[src/rtl/pipe_stage_skid_pkg.sv]
// pipe_pkg: occupancy encodings and default constants shared by the skid pipeline stage.
package pipe_pkg;
  typedef enum logic [1:0] {
    ST_EMPTY = 2'd0,
    ST_ONE   = 2'd1,
    ST_FULL  = 2'd2
  } state_t;
  localparam logic [31:0] PC_RESET_DEFAULT  = 32'h0000_3000;
  localparam logic [31:0] NOP_INSTR_DEFAULT = 32'h0000_0000;
  localparam int XLEN_DEFAULT    = 32;
  localparam int EXTRA_W_DEFAULT = 64;
  localparam int PAYLOAD_W       = 2 * XLEN_DEFAULT + EXTRA_W_DEFAULT;
  function automatic int payload_w(input int xlen, input int extra_w);
    return 2 * xlen + extra_w;
  endfunction
endpackage

[src/rtl/pipe_stage_skid_slot.sv]
// pipe_slot: one payload register; clear returns it to the bubble value and wins over load.
module pipe_slot
  import pipe_pkg::*;
#(
  parameter int             W      = PAYLOAD_W,
  parameter logic [W-1:0]   BUBBLE = '0
) (
  input  logic         clk,
  input  logic         reset,
  input  logic         clr_i,
  input  logic         ld_i,
  input  logic [W-1:0] d_i,
  output logic [W-1:0] q_o
);
  logic [W-1:0] q_q, q_d;
  always_comb q_d = clr_i ? BUBBLE : ld_i ? d_i : q_q;
  always_ff @(posedge clk) q_q <= reset ? BUBBLE : q_d;
  assign q_o = q_q;
endmodule

[src/rtl/pipe_stage_skid.sv]
// pipe_stage_skid: valid/ready pipeline register with 2-entry skid, flush and occupancy.
// Perf counters stall_cnt/bubble_cnt exist only when PIPE_STAGE_PERF_CNT_EN is defined.
module pipe_stage_skid
  import pipe_pkg::*;
#(
  parameter int                XLEN      = XLEN_DEFAULT,
  parameter int                EXTRA_W   = EXTRA_W_DEFAULT,
  parameter logic [XLEN-1:0]   PC_RESET  = XLEN'(PC_RESET_DEFAULT),
  parameter logic [XLEN-1:0]   NOP_INSTR = XLEN'(NOP_INSTR_DEFAULT)
) (
  input  logic               clk,
  input  logic               reset,
  input  logic               flush,
  input  logic               in_valid,
  output logic               in_ready,
  input  logic [XLEN-1:0]    in_instr,
  input  logic [XLEN-1:0]    in_pc4,
  input  logic [EXTRA_W-1:0] in_data,
  output logic               out_valid,
  input  logic               out_ready,
  output logic [XLEN-1:0]    out_instr,
  output logic [XLEN-1:0]    out_pc4,
  output logic [EXTRA_W-1:0] out_data,
  output logic [1:0]         occupancy,
  output logic [31:0]        stall_cnt,
  output logic [31:0]        bubble_cnt
);
  localparam int PW = payload_w(XLEN, EXTRA_W);
  localparam logic [PW-1:0] BUBBLE = {NOP_INSTR, PC_RESET, {EXTRA_W{1'b0}}};
  state_t occ_q, occ_d;
  logic [PW-1:0] main_q, skid_q, main_d;
  logic in_fire, out_fire, main_ld, main_clr, skid_ld, skid_clr;
  assign in_ready  = occ_q != ST_FULL;
  assign out_valid = occ_q != ST_EMPTY;
  assign in_fire   = in_valid & in_ready;
  assign out_fire  = out_valid & out_ready;
  // FULL refills main from skid; otherwise main only ever takes the upstream entry
  assign main_d   = (occ_q == ST_FULL) ? skid_q : {in_instr, in_pc4, in_data};
  assign main_ld  = (occ_q == ST_EMPTY & in_fire) | (occ_q == ST_ONE & in_fire & out_fire) |
                    (occ_q == ST_FULL & out_fire);
  assign main_clr = flush | (occ_q == ST_ONE & !in_fire & out_fire);
  assign skid_ld  = occ_q == ST_ONE & in_fire & !out_ready;
  assign skid_clr = flush | (occ_q == ST_FULL & out_fire);
  always_comb
    occ_d = flush ? ST_EMPTY :
            (in_fire & !out_fire) ? state_t'(occ_q + 2'd1) :
            (!in_fire & out_fire) ? state_t'(occ_q - 2'd1) : occ_q;
  always_ff @(posedge clk) occ_q <= reset ? ST_EMPTY : occ_d;
  pipe_slot #(.W(PW), .BUBBLE(BUBBLE)) u_main (
    .clk(clk), .reset(reset), .clr_i(main_clr), .ld_i(main_ld), .d_i(main_d), .q_o(main_q)
  );
  pipe_slot #(.W(PW), .BUBBLE(BUBBLE)) u_skid (
    .clk(clk), .reset(reset), .clr_i(skid_clr), .ld_i(skid_ld),
    .d_i({in_instr, in_pc4, in_data}), .q_o(skid_q)
  );
  assign {out_instr, out_pc4, out_data} = main_q;
  assign occupancy = occ_q;
`ifdef PIPE_STAGE_PERF_CNT_EN
  logic [31:0] stall_q, bubble_q;
  always_ff @(posedge clk) begin
    stall_q  <= reset ? 32'd0 : stall_q + {31'd0, out_valid & !out_ready};
    bubble_q <= reset ? 32'd0 : bubble_q + {31'd0, !out_valid & !flush};
  end
  assign stall_cnt  = stall_q;
  assign bubble_cnt = bubble_q;
`else
  assign stall_cnt  = 32'd0;
  assign bubble_cnt = 32'd0;
`endif
endmodule

[config.mk]
export PLATFORM = asap7
export DESIGN_NAME = pipe_stage_skid
export DESIGN_NICKNAME = d
export VERILOG_FILES = /design/src/rtl/pipe_stage_skid_pkg.sv /design/src/rtl/pipe_stage_skid_slot.sv /design/src/rtl/pipe_stage_skid.sv
export SDC_FILE = /design/constraint.sdc
export NUM_CORES = 1
export LEC_CHECK = 0
export BUFFER_PORTS_ARGS = -buffer_cell BUFx2_ASAP7_75t_R
export CAP_MARGIN = 20
export CORE_ASPECT_RATIO = 0.6
export CORE_MARGIN = 1.5
export CORE_UTILIZATION = 50
export CORNER = BC
export DETAILED_ROUTE_END_ITERATION = 7
export PLACE_DENSITY = 0.85
export SYNTH_ARGS = -nofsm -noshare
export SYNTH_HDL_FRONTEND = slang
export SYNTH_SLANG_ARGS = --single-unit
export TNS_END_PERCENT = 30
[constraint.sdc]
# times in ps, capacitances in fF
create_clock -name clk -period 190 [get_ports clk]
set_clock_uncertainty 10 [all_clocks]
set_input_delay 19 -clock clk [delete_from_list [all_inputs] [get_ports clk]]
set_output_delay 19 -clock clk [all_outputs]
set_load 1 [all_outputs]
Yosys cells after proc, flatten, opt, wreduce, memory -nomap -nowiden
Index checks and enable logic that the tools add are counted.
Widths: inputs -> output; s select.
Word-level totals
  register bits after elaboration: 258
  output and inout port bits: 196
  word-level logic and storage cells: 35
  input port bits: 133
Cells by class
  reductions and logical operators: 9
  eq/ne operators: 3
  muxes and demuxes: 3
  bitwise gates (word level): 15
  $add $sub $neg: 2
Operators with widths (count)
  $mux 128: 1
  $and 1x1->1: 11
  $reduce_or 2->1: 3
  $mux 2: 2
  $or 1x1->1: 4
  $reduce_bool 2->1: 2
  $logic_not 1->1: 3
  $add 2x1->2 const B: 1
  $eq 2x1->1 const B: 1
  $eq 2x2->1 const B: 1
  $logic_not 2->1: 1
  $ne 2x2->1 const B: 1
  $sub 2x1->2 const B: 1

Logic depth before layout (Yosys ltp)
Gate-level depths: netlist of the first run.
  depth after elaboration: 7
  gate-level depth with buffers: 7
  gate-level depth less buffers: 4

Cells and area by module
A second synthesis of the first run with hierarchy kept.
Second synthesis, totals
  cell total of the unflattened synthesis: 1505
  area, all modules: 181.871 µm²
By module, submodules not included
  pipe_slot: cells an instance 558, times used 2, seq. area each 37.325 µm², area each 73.746 µm²
  pipe_stage_skid: cells an instance 389, times used 1, seq. area each 0.583 µm², area each 34.380 µm²

Worst setup path before layout of the first run
OpenSTA, ideal clock, no wires.
  kind: register to register
  start point: register occ_q[1] (netlist: occupancy[1])
  end point: register u_skid.q_q[127] (netlist: u_skid.q_o[127])
  data required time: 164.8 ps
  data arrival time: 172.5 ps
  period minus slack after synthesis: 197.7 ps
  cell stages (with the launch flop): 8
  path slack: -7.7 ps
  path buffers: 3
  setup time: 15.2 ps
  cell sequence: DFFHQNx1 > BUFx6f > INVx2 > OR4x1 > BUFx2 > BUFx3 > NAND2x1 > OA211x2
Between the ends
  longest elaborated chain between the ends: 5
  elaborated cells on any way between the ends: 11
  classes of those cells: eq/ne: 3; bitwise: 6; reduce/logical: 2
RTL lines
  from (decl): line pipe_stage_skid.sv:30  | state_t occ_q, occ_d;
  from (signal assigned): line pipe_stage_skid.sv:48  | always_ff @(posedge clk) occ_q <= reset ? ST_EMPTY : occ_d;
  $reduce_bool 2->1: line pipe_stage_skid.sv:34  | assign out_valid = occ_q != ST_EMPTY;
  $and 1x1->1: line pipe_stage_skid.sv:36  | assign out_fire = out_valid & out_ready;
  $and 1x1->1: line pipe_stage_skid.sv:43  | assign skid_clr = flush | (occ_q == ST_FULL & out_fire);
  $or 1x1->1: line pipe_stage_skid.sv:43
  $reduce_or 2->1 (no line)
  to (signal assigned): line pipe_stage_skid_slot.sv:17  | always_ff @(posedge clk) q_q <= reset ? BUBBLE : q_d;
  to (decl): line pipe_stage_skid_slot.sv:15  | logic [W-1:0] q_q, q_d;
Several ways; a longest one is shown, not always the timed one.
A chain may end at the register's enable or synchronous reset.

Worst setup path after layout of the first run
  start point: register occ_q[1] (netlist: occupancy[1])
  end point: output occupancy[1]
RTL lines
  to (decl): line pipe_stage_skid.sv:24  | output logic [1:0] occupancy,
No word-level cell between the ends.

==> impl_metrics.csv, run 1 <==
group,metric,value,unit
timing,worst_hold_slack,0.684,ps
setup_path,crit_fanout,25,
pwr,power.share.clock,0.342,
setup_path,worst_setup_path_start_kind,"register",
detailed_routing,drt_first_iter_violations,384,
place,numPortBuffers,264,
clocking,cts_buffer_depth,3,
timing,rsz0062_at_grt,"yes",
die,placeableCoreArea,357,µm²
detailed_routing,wl_m3,2.73,mm
timing,timing.final.max_slew_violations,0,
clocking,cts.sinks,258,
timing,worst_slew_pin_tran,93.1,ps
detailed_routing,detail_route.drc_violations,0,
detailed_routing,drt_first_pass_iters,4,
timing,final_worst_path_period_share,1.21,
synth,synth_warnings,1,
finish,final_layout_size_suffix_gt1_frac,0.580,
synth,yosysSeqAreaShare,0.416,
run,drv.max_cap_violation_count,0,
timing,tns,-6818,ps
finish,area_growth_syn_to_layout,40.7,%
pwr,sw_frac_of_total,0.255,
die,initial_utilization,0.506,
global_routing,grt_overflow_total,0,
global_routing,first_global_vias,15500,
finish,final_stage_net_count,2368,
pwr,power_switching,1.16,mW
detailed_routing,route.layer.m2.wl,1.80,mm
synth,synth_seq_cells,258,
setup_path,worst_ep_required_time,161,ps
detailed_routing,top_signal_layer_used,"M7",
pwr,power.share.sequential,0.469,
setup_path,critPathCaptureType,"output port",
clocking,insertion_delay,65,ps
die,design.die.area,488,µm²
pwr,p_leak,179,nW
clocking,h_tree_level_count,1,
synth,syn-mean-instance-area,0.120,µm²
hold_path,whs_path_depth,5,
place,detailedPlacementHpwl,2.97,mm
detailed_routing,routed_wl,5.56,mm
timing,layout_min_cycle_time,230,ps
timing,maxSlewHeadroom,0.709,
timing,crit_path_setup_slack_layout,-39.5,ps
die,fp.dieW,27.5,µm
die,row_count,54,
detailed_routing,ant_nets,0,
detailed_routing,dr_total_vias,17000,
clocking,cts-root-buf,"BUFx8_ASAP7_75t_R",
clocking,clock_tree_from_tritoncts,"built",
timing,timing.final.setup_violations,261,
clocking,numCtsBuffers,14,
global_routing,groute.usage.overall,0.128,
pwr,power_density,18000,mW/mm²
finish,num_antenna_cells,0,
detailed_routing,route.detailed.wl_per_inst,2.36,µm
global_routing,grt_start_max_net_pins,60,
pwr,comb_power_share,0.189,
die,die_h,17.7,µm
global_routing,first_pass_grt_wire_length,8.24,mm
synth,synth_cells,1504,
pwr,p_int,3.41,mW
run_status,outcome,"finished with violations",
detailed_routing,post_drt_via_cell_ratio,7.24,
synth,synthesis.area,181,µm²
setup_path,setup.worst_path.class,"reg2out",
setup_path,worst_r2r_path_depth,8,
clocking,clk_pin_slew,24,ps
die,design.portCount,329,
detailed_routing,length_of_routed_m4_wiring,693,µm
timing,max_freq,4.36,GHz
run_status,failing_checks,"negative setup slack",
timing,finalHoldViolCount,0,
pwr,vdd_drop_max,7.72,mV
setup_path,worst_ep_arrival_time,201,ps
synth,netlist-cell-type-count,20,
hold_path,hp-class,"in2reg",
place,place_congestion,0.561,
## through the flow
step / cell area, µm² / worst slack (ps) / instances / util / total power, mW
final: 254 / -39.5 / 2351 / 0.711 / 4.57
after global routing: 254 / -37.2 / 2351 / 0.711 / 4.65
after detailed placement: 201 / -27.1 / 1834 / 0.563 / 2.78
after global placement: 201 / -24.1 / 1834 / 0.563 / 2.78
after floorplan: 184 / -4.11 / 1567 / - / 2.65
after CTS: 248 / -23.6 / 2293 / 0.694 / 4.52
## layout make-up
type | instances | area (µm²)
fill | 1329 | 103
multi-input combinational | 794 | 81.3
sequential | 258 | 75.2
timing repair buffer | 843 | 74.3
inverter | 260 | 11.4
clock buffer | 20 | 5.31
tap | 108 | 3.15
tie | 64 | 2.80
clock inverter | 4 | 0.671
## path summary, 6_finish.rpt
kind	startpoint	endpoint	slack, ps
setup / recovery	occupancy[1]	occupancy[1]	-40
hold / removal	in_data[5]	u_skid.q_o[5]	0.7
setup reg to reg	occupancy[0]	u_skid.q_o[56]	-35
hold reg to reg	u_skid.q_o[76]	u_skid.q_o[76]	38
## cells by family (layout without fill, tap and decap cells)
| logic type | count (synthesis) | count (layout) | synth area share |
|---|---|---|---|
| compound gates | 519 | 520 | 0.303 |
| buf+inv | 452 | 1127 | 0.147 |
| simple gates | 274 | 274 | 0.133 |
| flops | 258 | 258 | 0.416 |
| other cells | 1 | 64 | 0.000242 |
## repair_timing
| item | 4_1_cts | 5_1_grt |
|---|---|---|
| endpoints found under the setup margin | 260 | 262 |
| setup buffers | 24 | 4 |
| resized for setup | 146 | 34 |
| cloned | 28 | 6 |
| hold buffers | 383 | 49 |
| hold endpoints to repair | 258 | 45 |
| pin swaps | 47 | 36 |
## power by group through the flow
stage | Clock, mW | Combinational (mW) | Sequential [mW]
after detailed placement | 0 | 0.572 | 2.21
final | 1.56 | 0.864 | 2.14
after global routing | 1.62 | 0.892 | 2.14
after global placement | 0 | 0.567 | 2.21
after floorplan | 0 | 0.442 | 2.21
after CTS | 1.56 | 0.810 | 2.15
## layout by cell type, fill, tap and decap left out, drive strengths merged
cell type  Yosys  layout
TIELO          1      64
DFFHQN       258     258
OR2            5       5
AO21         134     135
OA21         127     127
BUF          192     863
NOR2         130     130
AND2           1       1
OA211        256     256
AND4           1       1
OR4            1       1
OR3            4       4
NAND2        132     132
AOI21          2       2
INV          260     263
CKINVDC        0       1
## metal layers
layer,GRT usage,up-vias
M1,-,6248
M2,0.278,8824
M3,0.270,1590
M4,0.0346,362
M5,0.0372,2
M6,0,2
M7,0.000690,-
## critical path, cell delays in order (launching register included)
cell and delay (ps):
DFFHQNx1_ASAP7_75t_R 41, BUFx3_ASAP7_75t_R 17, INVx4_ASAP7_75t_R 7, BUFx6f_ASAP7_75t_R 15, BUFx12f_ASAP7_75t_R 15, BUFx6f_ASAP7_75t_R 22
## synthesized netlist by cell type
library cell          instances  area share
OA21x2_ASAP7_75t_R          127       0.072
BUFx6f_ASAP7_75t_R           12      0.0097
AO21x2_ASAP7_75t_R            1     0.00056
OA211x2_ASAP7_75t_R         256        0.17
AND4x1_ASAP7_75t_R            1     0.00056
INVx2_ASAP7_75t_R             1     0.00032
BUFx3_ASAP7_75t_R            22       0.011
AO21x1_ASAP7_75t_R          133       0.064
NOR2x1_ASAP7_75t_R          130       0.063
BUFx2_ASAP7_75t_R           157       0.063
DFFHQNx1_ASAP7_75t_R        258        0.42
OR3x1_ASAP7_75t_R             4      0.0019
OR4x1_ASAP7_75t_R             1     0.00056
AOI21x1_ASAP7_75t_R           2      0.0013
AND2x2_ASAP7_75t_R            1     0.00048
BUFx4f_ASAP7_75t_R            1     0.00065
OR2x2_ASAP7_75t_R             5      0.0024
INVx1_ASAP7_75t_R           259       0.063
NAND2x1_ASAP7_75t_R         132       0.064
TIELOx1_ASAP7_75t_R           1     0.00024
## flip-flops by register name, summed over array words and instances (netlist names)
name and count:
occupancy 2, u_main.q_o 128, u_skid.q_o 128
No activity file was read; power rests on OpenSTA's default activity.
==> run 2, diff against run 1 <==
- CORE_UTILIZATION: 50 -> 55
- PLACE_DENSITY: 0.85 -> 0.88
- SLEW_MARGIN: not set -> 25
- clock period: 190 -> 260 ps (I/O delays scaled with it)
==> run 2 against run 1 <==
The run still ends with negative setup slack unresolved. Critical path type is now reg2reg. Critical path depth up 1. Largest cell class unchanged. Final area is 9.1% lower. Global-route usage is 0.57 points lower. Clock power decreased by 27%. Critical endpoint is now u_skid.q_o[89]. Flip-flop and latch count unchanged.
==> impl_metrics.csv, run 2 (synthesized netlist as in run 1, its figures left out) <==
group,metric,value,unit
finish,num-fill-cells,1263,
timing,tns,-1468,ps
setup_path,worst_ep_required_time,308,ps
place,detailed_place.area,196,µm²
finish,final_util,0.717,
finish,multi_input_comb_area,78.9,µm²
clocking,insertion_delay,64,ps
place,detailedPlace.worstSlack,18.4,ps
setup_path,critPathCaptureType,"register",
pwr,sw_frac_of_total,0.253,
pwr,p_int,2.40,mW
timing,timing.final.max_slew_violations,0,
die,fp.dieW,26.4,µm
run,drv.max_cap_violation_count,0,
die,design.portCount,329,
global_routing,first_pass_grt_wire_length,7.29,mm
timing,crit_path_setup_slack_layout,-41.6,ps
global_routing,grt_start_max_net_pins,102,
die,die_h,17.0,µm
die,row_count,51,
finish,finalInstanceArea,231,µm²
finish,post_route_insts_no_fill,2200,
clocking,cts.sinks,258,
setup_path,reg2reg_slack,-42,ps
finish,final_stage_net_count,2223,
timing,rsz0062_at_grt,"yes",
hold_path,timing.hold.worst.start,"out_ready",
run_status,outcome,"finished with violations",
global_routing,first_global_vias,14500,
clocking,clk_pin_slew,17,ps
pwr,vdd_drop_max,5.65,mV
pwr,comb_power_share,0.159,
pwr,power.share.clock,0.354,
clocking,cts-root-buf,"BUFx8_ASAP7_75t_R",
detailed_routing,dr_total_vias,15900,
die,design.die.area,450,µm²
clocking,clock_tree_from_tritoncts,"built",
timing,worst_slew_pin_tran,189,ps
hold_path,whs_path_depth,5,
setup_path,worst_r2r_path_depth,6,
hold_path,whs_endpoint,"occupancy[1]",
pwr,power_density,13900,mW/mm²
detailed_routing,ant_nets,0,
finish,final_cell_mix,"657 x BUFx2_ASAP7_75t_R, 259 x INVx1_ASAP7_75t_R, 257 x DFFHQNx1_ASAP7_75t_R",
timing,layout_min_cycle_time,302,ps
hold_path,hp-class,"in2reg",
run_status,failing_checks,"negative setup slack",
timing,maxSlewHeadroom,0.408,
setup_path,crit_fanout,80,
finish,mostFrequentLayoutCell,"BUFx2_ASAP7_75t_R",
global_routing,groute.usage.overall,0.122,
die,initial_utilization,0.561,
pwr,p_leak,147,nW
detailed_routing,route.detailed.wl_per_inst,2.23,µm
setup_path,crit-reg2reg-capture,"u_skid.q_o[89]",
die,placeableCoreArea,322,µm²
place,numPortBuffers,264,
detailed_routing,drt_first_iter_violations,318,
finish,seq_area,75.2,µm²
timing,max_freq,3.32,GHz
setup_path,worst_ep_arrival_time,350,ps
pwr,total_power,3.21,mW
setup_path,worst_setup_path_start_kind,"register",
setup_path,setup.worst_path.class,"reg2reg",
timing,finalHoldViolCount,0,
clocking,h_tree_level_count,1,
pwr,power.share.sequential,0.488,
finish,num_antenna_cells,0,
place,detailedPlacementHpwl,2.85,mm
timing,final_worst_path_period_share,1.16,
finish,area_growth_syn_to_layout,27.8,%
detailed_routing,detail_route.drc_violations,0,
pwr,power_switching,0.813,mW
detailed_routing,post_drt_via_cell_ratio,7.22,
place,place_congestion,0.550,
global_routing,grt_overflow_total,0,
clocking,cts_buffer_depth,3,
timing,worst_hold_slack,2.57,ps
place,dp.cells,1781,
setup_path,worst_r2r_startpoint,"occupancy[1]",
clocking,numCtsBuffers,14,
detailed_routing,drt_first_pass_iters,4,
timing,timing.final.setup_violations,65,
finish,final_layout_size_suffix_gt1_frac,0.533,
detailed_routing,routed_wl,4.90,mm
==> run 2: changes by cell type in the layout (fill, tap and decap cells not counted), moves of 10 or more <==
cell / change
BUFx12f_ASAP7_75t_R: -42
NAND2x1_ASAP7_75t_R: +38
NAND2x2_ASAP7_75t_R: -38
BUFx2_ASAP7_75t_R: -37
BUFx6f_ASAP7_75t_R: -27
BUFx3_ASAP7_75t_R: -18
BUFx4_ASAP7_75t_R: -10
==> run 2: routing by layer <==
layer	vias to the layer above	part of all wire	routed length, µm	global-route usage
M3	1433	0.50	2450	0.264
M4	287	0.13	630	0.0313
M1	5956	-	-	-
M7	-	0	0	0
M6	0	0	0	0
M2	8197	0.32	1570	0.266
M5	0	0.051	251	0.0303
==> run 2: how the worst max path moves through the flow <==
stage	slack, ps	endpoint	cells past startpoint	startpoint
after floorplan	62	u_skid.q_o[127]	7	occupancy[1]
after global placement	20	u_main.q_o[36]	5	occupancy[0]
after detailed placement	18	u_skid.q_o[104]	5	occupancy[1]
after CTS	7	u_skid.q_o[103]	6	occupancy[1]
after global routing	-15	u_skid.q_o[96]	6	occupancy[1]
final	-42	u_skid.q_o[89]	6	occupancy[1]
==> run 2: power by group through the flow <==
stage               Combinational, mW  Clock (mW)  Sequential [mW]
floorplan                       0.318           0             1.61
global placement                0.393           0             1.62
detailed placement              0.396           0             1.62
CTS                             0.485        1.13             1.57
global route                    0.528        1.17             1.57
finish                          0.510        1.14             1.57
==> run 2: worst max-delay path: stages (launching register included) <==
cell and delay [ps]:
DFFHQNx1_ASAP7_75t_R 45, INVx2_ASAP7_75t_R 18, BUFx10_ASAP7_75t_R 30, AOI21x1_ASAP7_75t_R 20
BUFx6f_ASAP7_75t_R 22, OA211x2_ASAP7_75t_R 71, BUFx2_ASAP7_75t_R 16
==> run 2: area by class of cell <==
type,count,area share
multi-input cells,793,0.342
flip-flops and latches,258,0.326
repair buffers,699,0.233
inverters,260,0.0493
clock buffers,20,0.0228
well taps,102,0.0129
tie cells,64,0.0121
clock inverters,4,0.00284
==> run 2: repair_timing <==
action,CTS,global route
setup buffers,0,3
hold buffers,363,28
endpoints found under the setup margin,0,109
hold endpoints to repair,150,10
resized for setup,0,11
